File: src/rtl/hfg_window_scheduler.sv
// hfg_window_scheduler
// Steps a WIN x WIN detection window over an image in raster order. For each
// window position it enables the feature generator, waits for its verdict or a
// timeout, and then holds the enable low for a fixed gap before it moves on.
//
// Ports
//   iClk, iReset_n              clock (rising edge) and async active-low reset
//   iStart, iAbort              scan request (IDLE only) and immediate stop
//   iImg_width, iImg_height     image size in pixels, sampled at iStart
//   iStep                       window stride 1..7, sampled at iStart
//   iWin_done, iWin_face        end-of-window pulse and its face verdict
//   oRun                        level enable to the feature generator
//   oWin_x, oWin_y              top-left corner of the current window
//   oBusy                       high whenever the scheduler is not idle
//   oFace_valid                 pulse: face at oWin_x/oWin_y
//   oFace_count, oWin_count     per-scan counters (saturating / wrapping)
//   oTimeout                    sticky: a window ran out of time this scan
//   oErr, oDone                 pulses: start rejected / scan complete
module hfg_window_scheduler #(
    parameter int unsigned WIN         = 19,
    parameter int unsigned GAP_CYC     = 2,
    parameter int unsigned TIMEOUT_CYC = 8191
) (
    input  logic        iClk,
    input  logic        iReset_n,
    input  logic        iStart,
    input  logic        iAbort,
    input  logic [8:0]  iImg_width,
    input  logic [8:0]  iImg_height,
    input  logic [2:0]  iStep,
    input  logic        iWin_done,
    input  logic        iWin_face,
    output logic        oRun,
    output logic [8:0]  oWin_x,
    output logic [8:0]  oWin_y,
    output logic        oBusy,
    output logic        oFace_valid,
    output logic [7:0]  oFace_count,
    output logic [15:0] oWin_count,
    output logic        oTimeout,
    output logic        oErr,
    output logic        oDone
);

    typedef enum logic [2:0] {S_IDLE, S_LOAD, S_RUN, S_GAP, S_NEXT, S_DONE} state_t;

    localparam logic [9:0]  WIN10    = 10'(WIN);
    localparam logic [13:0] TMO_LAST = 14'(TIMEOUT_CYC - 1);
    // NEXT is itself an oRun-low cycle, so GAP lasts one cycle fewer than
    // GAP_CYC to make the total low time between windows equal GAP_CYC.
    localparam int unsigned GAP_ST   = (GAP_CYC > 1) ? GAP_CYC - 1 : 1;
    localparam logic [3:0]  GAP_LAST = 4'(GAP_ST - 1);

    state_t      r_state, w_state_nxt;
    logic [8:0]  r_width, r_height, w_width, w_height;
    logic [2:0]  r_step, w_step;
    logic [13:0] r_timer, w_timer;
    logic [3:0]  r_gap, w_gap;

    logic        w_run, w_busy, w_face_valid, w_timeout_flag, w_err, w_done;
    logic [8:0]  w_x, w_y;
    logic [7:0]  w_face_count;
    logic [15:0] w_win_count;

    logic        w_start_ok, w_abort, w_tmo, w_fit_x, w_fit_y;

    assign w_start_ok = ({1'b0, iImg_width} >= WIN10) && ({1'b0, iImg_height} >= WIN10)
                        && (iStep != 3'd0);
    assign w_abort    = iAbort && (r_state != S_IDLE);
    assign w_tmo      = (r_timer == TMO_LAST);
    // 10-bit sums: 511 + 7 + WIN cannot wrap.
    assign w_fit_x    = ({1'b0, oWin_x} + {7'd0, r_step} + WIN10) <= {1'b0, r_width};
    assign w_fit_y    = ({1'b0, oWin_y} + {7'd0, r_step} + WIN10) <= {1'b0, r_height};

    always_ff @(posedge iClk or negedge iReset_n) begin
        if (!iReset_n) begin
            r_state     <= S_IDLE;
            r_width     <= '0;
            r_height    <= '0;
            r_step      <= '0;
            r_timer     <= '0;
            r_gap       <= '0;
            oRun        <= 1'b0;
            oBusy       <= 1'b0;
            oFace_valid <= 1'b0;
            oTimeout    <= 1'b0;
            oErr        <= 1'b0;
            oDone       <= 1'b0;
            oWin_x      <= '0;
            oWin_y      <= '0;
            oFace_count <= '0;
            oWin_count  <= '0;
        end else begin
            r_state     <= w_state_nxt;
            r_width     <= w_width;
            r_height    <= w_height;
            r_step      <= w_step;
            r_timer     <= w_timer;
            r_gap       <= w_gap;
            oRun        <= w_run;
            oBusy       <= w_busy;
            oFace_valid <= w_face_valid;
            oTimeout    <= w_timeout_flag;
            oErr        <= w_err;
            oDone       <= w_done;
            oWin_x      <= w_x;
            oWin_y      <= w_y;
            oFace_count <= w_face_count;
            oWin_count  <= w_win_count;
        end
    end

    always_comb begin
        w_state_nxt = r_state;
        if (w_abort) begin
            w_state_nxt = S_IDLE;
        end else begin
            case (r_state)
                S_IDLE:  if (iStart && w_start_ok) w_state_nxt = S_LOAD;
                S_LOAD:  w_state_nxt = S_RUN;
                S_RUN:   if (iWin_done || w_tmo) w_state_nxt = S_GAP;
                S_GAP:   if (r_gap == GAP_LAST) w_state_nxt = S_NEXT;
                S_NEXT:  w_state_nxt = (w_fit_x || w_fit_y) ? S_RUN : S_DONE;
                S_DONE:  w_state_nxt = S_IDLE;
                default: w_state_nxt = S_IDLE;
            endcase
        end
    end

    always_comb begin
        w_width        = r_width;
        w_height       = r_height;
        w_step         = r_step;
        w_timer        = r_timer;
        w_gap          = r_gap;
        w_run          = oRun;
        w_busy         = (w_state_nxt != S_IDLE);
        w_face_valid   = 1'b0;
        w_timeout_flag = oTimeout;
        w_err          = 1'b0;
        w_done         = 1'b0;
        w_x            = oWin_x;
        w_y            = oWin_y;
        w_face_count   = oFace_count;
        w_win_count    = oWin_count;
        if (w_abort) begin
            w_run = 1'b0;
        end else begin
            case (r_state)
                S_IDLE: begin
                    if (iStart) begin
                        if (w_start_ok) begin
                            w_width        = iImg_width;
                            w_height       = iImg_height;
                            w_step         = iStep;
                            w_x            = '0;
                            w_y            = '0;
                            w_face_count   = '0;
                            w_win_count    = '0;
                            w_timeout_flag = 1'b0;
                        end else begin
                            w_err = 1'b1;
                        end
                    end
                end
                S_LOAD: begin
                    w_run   = 1'b1;
                    w_timer = '0;
                end
                S_RUN: begin
                    w_timer = r_timer + 14'd1;
                    if (iWin_done) begin
                        w_run       = 1'b0;
                        w_gap       = '0;
                        w_win_count = oWin_count + 16'd1;
                        if (iWin_face) begin
                            w_face_valid = 1'b1;
                            if (oFace_count != 8'hFF) w_face_count = oFace_count + 8'd1;
                        end
                    end else if (w_tmo) begin
                        w_run          = 1'b0;
                        w_gap          = '0;
                        w_timeout_flag = 1'b1;
                        w_win_count    = oWin_count + 16'd1;
                    end
                end
                S_GAP: begin
                    if (r_gap != GAP_LAST) w_gap = r_gap + 4'd1;
                end
                S_NEXT: begin
                    w_timer = '0;
                    if (w_fit_x) begin
                        w_x   = oWin_x + {6'd0, r_step};
                        w_run = 1'b1;
                    end else if (w_fit_y) begin
                        w_x   = '0;
                        w_y   = oWin_y + {6'd0, r_step};
                        w_run = 1'b1;
                    end else begin
                        w_done = 1'b1;
                    end
                end
                default: ;
            endcase
        end
    end

endmodule

File: config.mk
export PLATFORM = asap7
export DESIGN_NAME = hfg_window_scheduler
export DESIGN_NICKNAME = d
export VERILOG_FILES = /design/src/rtl/hfg_window_scheduler.sv
export SDC_FILE = /design/constraint.sdc
export NUM_CORES = 1
export LEC_CHECK = 0
export BUFFER_PORTS_ARGS = -buffer_cell BUFx2_ASAP7_75t_R
export CORE_MARGIN = 1.2
export CORE_UTILIZATION = 50
export CORNER = WC
export DETAILED_ROUTE_END_ITERATION = 8
export GPL_ROUTABILITY_DRIVEN = 0
export GPL_TIMING_DRIVEN = 0
export PLACE_DENSITY = 0.69
export SLEW_MARGIN = 20
export SYNTH_ARGS = -nofsm -noshare
export SYNTH_HDL_FRONTEND = slang
export SYNTH_SLANG_ARGS = --single-unit
File: constraint.sdc
# times in ps, capacitances in fF
create_clock -name iClk -period 2100 [get_ports iClk]
set_clock_uncertainty 5 [all_clocks]
set_input_delay 210 -clock iClk [delete_from_list [all_inputs] [get_ports iClk]]
set_output_delay 210 -clock iClk [all_outputs]
set_load 5 [all_outputs]
==> results of run 1 <==
## power by group through the flow
stage,Clock (W),Sequential (W),Combinational (W)
finish,0.0000231,0.0000598,0.000135
global route,0.0000247,0.0000608,0.000142
CTS,0.0000233,0.0000598,0.000136
detailed placement,0,0.0000608,0.000135
global placement,0,0.0000603,0.000133
floorplan,0,0.0000588,0.000116
## layer usage
metal,GRT usage (%),part of all wire (%)
M4,1.93,7.8
M5,3.05,4.0
M7,0,0
M6,0,0
M2,20.7,37
M3,19.8,51
## worst min-delay path by stage
stage | startpoint | to | slack [ps] | cells after the start
final | oTimeout$_DFFE_PN0P_ | oTimeout$_DFFE_PN0P_ | 83 | 1
after global routing | oWin_count[3]$_DFFE_PN0P_ | oWin_count[3]$_DFFE_PN0P_ | 88 | 1
after CTS | oTimeout$_DFFE_PN0P_ | oTimeout$_DFFE_PN0P_ | 84 | 1
after detailed placement | oTimeout$_DFFE_PN0P_ | oTimeout$_DFFE_PN0P_ | 85 | 1
after global placement | oTimeout$_DFFE_PN0P_ | oTimeout$_DFFE_PN0P_ | 80 | 1
after floorplan | oTimeout$_DFFE_PN0P_ | oTimeout$_DFFE_PN0P_ | 77 | 1
## cell usage after synthesis (24+ instances only)
cell / n / area share (%)
DFFASRHQNx1: 90 / 35
INVx1: 85 / 3.8
AO21x1: 66 / 5.9
OR3x1: 47 / 4.2
OA21x2: 45 / 4.7
OAI21x1: 44 / 5.3
BUFx2: 32 / 2.4
OR2x2: 31 / 2.8
AND2x2: 29 / 2.6
AND3x1: 29 / 2.6
NAND2x1: 28 / 2.5
NOR2x1: 24 / 2.2
## critical path, delay by kind of cell (launching register included)
kind | cells | cell delay, ps
xor+xnor | 1 | 67
simple gates | 7 | 366
fa+ha+maj | 2 | 128
flops | 1 | 107
buf+inv | 2 | 79
compound gates | 5 | 266
## cells by family (layout without fill, tap and decap cells)
group | Yosys count | count (layout) | share of synthesized area [%]
buf+inv | 128 | 219 | 7.30
fa+ha+maj | 15 | 15 | 2.70
compound gates | 221 | 221 | 26.9
flops | 90 | 90 | 35.1
simple gates | 240 | 240 | 23.1
other cells | 1 | 90 | 0.0450
xor+xnor | 30 | 30 | 4.95
## final cells by class
type	instances	share of cell area [%]
sequential	90	30.5
multi-input combinational	506	50.1
buffer	41	2.92
timing repair buffer	76	5.44
tap	102	2.66
inverter	87	3.43
clock buffer	12	1.14
clock inverter	3	0.261
tie	90	3.52
## state kept, by name (all words and copies together), names as in the netlist, 3 cells and up
register and cells:
oWin_y 9, r_state 3, oWin_count 16, r_step 3
r_gap 4, oFace_count 8, r_timer 14, r_height 9
r_width 9, oWin_x 9
## stage by stage
step	util [%]	setup WS (ps)	total power, W	std cells
after detailed placement	57.7	1072	0.000196	992
after floorplan	-	1142	0.000174	814
after global placement	57.3	1088	0.000193	990
after global routing	58.5	1028	0.000228	1007
final	58.5	1066	0.000218	1007
after CTS	58.5	1065	0.000219	1007
==> results.tsv, run 1 <==
metric	value	unit
outcome	finished, final reports clean	
antenna fix cells	0	
area added between synthesis and finish	14.9	%
Sw Ratio	45.5	%
Die ar.	267	um^2
largest net degree at the start of global routing	39	
CTS tree	built	
critical-path maximum fanout	9	
Avg WL per Cell	2.01	um
max capacitance violation total	0	
Most used DFF post-synth	DFFASRHQNx1	
async set-reset flop share out of synthesis	100	%
vias per cell	7.21	
Seq cells post-synth	90	
area of the core	191	um^2
cells after synthesis	725	
CP Cell Sequence	BUFx3, XNOR2x2, AND2x2, FAx1, OA22x2, OA31x2, NOR2x1, FAx1, INVx1, OAI21x1, OR4x1, OR3x1, OR2x2, OR4x1, AND4x2, AOI21x1, OAI22x1	
Comb power frac	62.0	%
register share of total power	27.4	%
Setup crit end	oWin_x[7]$_DFFE_PN0P_	
Worst-path clk slew	43	ps
Synth warnings	1	
Resize count post-CTS	0	
unrepaired setup endpoints after global routing	false	
fin nets	937	
fillers	1069	
internal power	0.000118	W
final wirelength	2030	um
max-slew violation count	0	
net load switching power	0.0000994	W
final instance area	112	um^2
worst vdd ir	0.506	mV
Overall Global Routing Usage	9.37	%
FF+latch area	34.1	um^2
standard-cell rows	51	
Clk Latency, worst-skew pair	96	ps
Starting Density	50.9	%
critical path launch point type	flip-flop	
Worst Reg2Reg Path Length in Cells	17	
Final period util	49.2	%
Worst Setup End Kind	flip-flop	
first-pass GRT wire length	3280	um
Avg Inst Size Synth	0.134	um^2
Die W	16.3	um
arrival time worst endpoint	1117	ps
LEAKAGE	1210	nW
share of layout cells above drive strength 1	34.4	%
1st-iter DRT viols	149	
WHS	83.4	ps
DIE HEIGHT	16.3	um
CP max-delay cell	DFFASRHQNx1	
leading cell type in the layout, fill and taps excluded	BUFx2	
Synth Cell Area	97.2	um^2
Final ANT Viol Nets	0	
worst reg2reg setup slack	1066	ps
Max Buffers Root-to-Sink	2	
Crit Path Category	flip-flop to flip-flop	
Hold Crit Class	flip-flop to flip-flop	
Port Buffers	74	
Period minus WS final	1034	ps
Yosys cell types	43	
setup TNS	0	ps
CTS root buffer	BUFx4	
Placed Area	110	um^2
crit path from	r_step[1]$_DFFE_PN0P_	
routed wl M4	157	um
area occupied by multi-input gates	56.0	um^2
# clock sinks	90	
part of the Yosys area used for sequential elements	35.1	%
M3 WL post-DR	1030	um
final hold vios	0	
dpl hpwl	1580	um
Final Setup Violations	0	
Slew HR	44.1	%
hold_buf cts	0	
CTS Buf Count	9	
total grt overflow	0	
most frequent cells in the layout	BUFx2 (107), DFFASRHQNx1 (90), TIEHIx1 (90)	
Remaining DRCs	0	
Slew @ Worst Pin	179	ps
slowest stage delay, CP	107	ps
Pwr Density	1950	mW/mm^2
Worst Path Required	2183	ps
fmax	967	MHz
vias in the first global route	6942	
WL M2	754	um
FF-to-FF Start	r_step[1]$_DFFE_PN0P_	
clock power share	10.6	%
via count	7256	
setup bufs post-CTS	0	
htree depth	3	
RR Endpoint	oWin_x[7]$_DFFE_PN0P_	
Top Ports	75	
Pre-antenna DRT Iters	4	
Power figures use the tool's default switching activity.
==> inputs of run 2 (changes only) <==
--- a/config.mk
+++ b/config.mk
@@ -5,6 +5,7 @@
 export SDC_FILE = /design/constraint.sdc
 export NUM_CORES = 1
 export LEC_CHECK = 0
+export ABC_AREA = 1
 export BUFFER_PORTS_ARGS = -buffer_cell BUFx2_ASAP7_75t_R
 export CORE_MARGIN = 1.2
 export CORE_UTILIZATION = 50
@@ -12,7 +13,7 @@
 export DETAILED_ROUTE_END_ITERATION = 8
 export GPL_ROUTABILITY_DRIVEN = 0
 export GPL_TIMING_DRIVEN = 0
-export PLACE_DENSITY = 0.69
+export PLACE_DENSITY = 0.72
 export SLEW_MARGIN = 20
 export SYNTH_ARGS = -nofsm -noshare
 export SYNTH_HDL_FRONTEND = slang
==> constraint.sdc (replaced) <==
# times in ps, capacitances in fF
create_clock -name iClk -period 840 [get_ports iClk]
set_clock_uncertainty 5 [all_clocks]
set_input_delay 84 -clock iClk [delete_from_list [all_inputs] [get_ports iClk]]
set_output_delay 84 -clock iClk [all_outputs]
set_load 5 [all_outputs]
==> run 2 against run 1 <==
Sequential share of layout area fell by 1.3 points. Register-to-register slack got worse by 1000 ps. Utilization rose by 2.1 points. Via count fell by 1.3%. Worst setup slack got worse by 1000 ps. Cell count rose by 11%. Worst hold slack got worse by 71 ps. Combinational power rose by 150%. Fmax rose by 26%. Final area rose by 4.5%. Die area rose by 1.5%. Critical path type unchanged. Largest cell class unchanged. Largest power group unchanged.
==> results.tsv, run 2 <==
metric	value	unit
Seq cells post-synth	90	
Worst Reg2Reg Path Length in Cells	21	
Final period util	97.3	%
share of layout cells above drive strength 1	27.5	%
area added between synthesis and finish	18.0	%
arrival time worst endpoint	881	ps
first-pass GRT wire length	3100	um
top-count cell post-synth	INVx1	
Crit Path Category	flip-flop to flip-flop	
WL M2	744	um
Overall Global Routing Usage	8.88	%
CTS root buffer	BUFx4	
DIE HEIGHT	16.5	um
slowest stage delay, CP	104	ps
Area contributors post-synth	DFFASRHQNx1 (34%), NAND2x1 (7.6%), INVx1 (6.9%)	
Yosys cell types	39	
M3 WL post-DR	916	um
Port Buffers	74	
Slew HR	62.3	%
CP Depth	21	
critical path launch point type	flip-flop	
setup TNS	0	ps
biggest area consumer among synthesized cells	DFFASRHQNx1	
Top Ports	75	
Remaining DRCs	0	
# clock sinks	90	
Worst Setup End Kind	flip-flop	
area occupied by multi-input gates	53.9	um^2
Avg WL per Cell	1.71	um
fmax	1220	MHz
worst vdd ir	1.31	mV
fin nets	1049	
antenna fix cells	0	
Worst Hold Path Cells	2	
via count	7165	
Period minus WS final	818	ps
Hold Startpoint	iImg_width[5]	
most frequent cells in the layout	INVx1 (153), BUFx2 (131), DFFASRHQNx1 (90), TIEHIx1 (90), NAND2x1 (84)	
Worst-path clk slew	41	ps
Die ar.	271	um^2
Pre-antenna DRT Iters	4	
Synth warnings	1	
CP max-delay cell	DFFASRHQNx1	
final wirelength	1920	um
part of the Yosys area used for sequential elements	34.5	%
Final ANT Viol Nets	0	
async set-reset flop share out of synthesis	100	%
Setup WS pre-CTS	-98.5	ps
CP Cell Sequence	BUFx6f, XOR2x2, NOR2x2, FAx1, INVx2, NAND3x1, AOI21x1, FAx1, BUFx3, AOI21x1, NAND2x1, NOR2x1, NAND3x2, NOR2x1, OAI21x1, NOR2x2, BUFx6f, NOR2x2, BUFx3, AOI21x1, NOR2x1	
vias per cell	6.40	
CTS Buf Count	9	
Post-synth top cells	INVx1 (156), DFFASRHQNx1 (90), NAND2x1 (86), NOR2x1 (68), OAI21x1 (54)	
Most used DFF post-synth	DFFASRHQNx1	
Final Power	0.000513	W
Avg Inst Size Synth	0.123	um^2
Hold Crit Class	input pin to flip-flop	
max-slew violation count	0	
final hold vios	0	
leading cell type in the layout, fill and taps excluded	INVx1	
crit path from	r_step[1]$_DFFE_PN0P_	
max capacitance violation total	0	
Slew @ Worst Pin	121	ps
Yosys top cell area share	34.5	%
largest net degree at the start of global routing	39	
fillers	1126	
cells after synthesis	802	
FF+latch area	34.1	um^2
Final Setup Violations	0	
Top delay family on crit path	simple AND/OR/NAND/NOR gates	
1st-iter DRT viols	134	
total grt overflow	0	
max reg flops	16	
Pwr Density	4400	mW/mm^2
Synth Cell Area	99.0	um^2
critical-path maximum fanout	6	
dpl hpwl	1500	um
biggest regs	oWin_count: 16 flops, r_timer: 14 flops	
standard-cell rows	51	
htree depth	3	
Max Buffers Root-to-Sink	2	
area of the core	193	um^2
Clk Latency, worst-skew pair	98	ps
DR top layer	M5	
worst reg2reg setup slack	22	ps
outcome	finished, final reports clean	
unrepaired setup endpoints after global routing	true	
fin worst setup slack	22.4	ps
Worst Path Required	903	ps
Biggest register	oWin_count	
routed wl M4	208	um
Starting Density	51.4	%
WP buf/inv	5	
vias in the first global route	6526	
Die W	16.5	um
CTS tree	built	
LEAKAGE	1290	nW
FF-to-FF Start	r_step[1]$_DFFE_PN0P_	
==> run 2: routing by layer <==
metal / GRT usage [%] / vias to the layer above
M7: 0 / -
M4: 2.23 / 44
M2: 21.3 / 3944
M5: 2.19 / 0
M3: 17.6 / 346
M1: - / 2831
M6: 0 / 0
==> run 2: area by class of cell <==
cell class	count	share of cell area (%)
Clock inverter	3	0.212
Buffer	40	3.27
Sequential cell	90	29.2
Timing Repair Buffer	111	7.54
Tap cell	102	2.55
Inverter	165	6.36
Clock buffer	13	1.32
Tie cell	90	3.37
Multi-Input combinational cell	506	46.2
==> run 2: path summary, 6_finish.rpt <==
kind	endpoint
max	oWin_y[7]$_DFFE_PN0P_
min	r_width[5]$_DFFE_PN0P_
max reg2reg	oWin_y[7]$_DFFE_PN0P_
min reg2reg	oWin_count[14]$_DFFE_PN0P_
max in group asynchronous	oWin_count[6]$_DFFE_PN0P_
min in group asynchronous	oDone$_DFF_PN0_
==> run 2: kinds of logic after synthesis <==
group           synth area share, %
simple gates                   29.9
compound gates                 20.0
other cells                  0.0442
flops                          34.5
fa+ha+maj                      1.99
xor+xnor                       2.27
buf+inv                        11.3
==> run 2: repair_timing <==
action | in CTS | in global routing
setup endpoints to repair | 21 | 22
hold buffers | 3 | 0
gates resized for setup | 4 | 6
pin swaps | 7 | 28
gates cloned | 1 | 1
setup buffers | 17 | 13
endpoints found under the hold margin | 16 | 0
==> run 2: per-stage QoR <==
| step | hold slack, ps | cell area, um^2 | util, % | instances |
|---|---|---|---|---|
| after floorplan | 50.8 | 103 | - | 891 |
| after global placement | 78.5 | 111 | 57.8 | 1067 |
| after detailed placement | 84.7 | 112 | 58.1 | 1069 |
| after CTS | 8.71 | 115 | 60.0 | 1106 |
| after global routing | 6.16 | 117 | 60.6 | 1120 |
| final | 12.3 | 117 | 60.6 | 1120 |
==> run 2: power by group <==
group          switching [W]  internal [W]  total [W]
Combinational       0.000195      0.000137   0.000333
Sequential         0.0000187      0.000100   0.000119
Clock              0.0000339     0.0000275  0.0000614
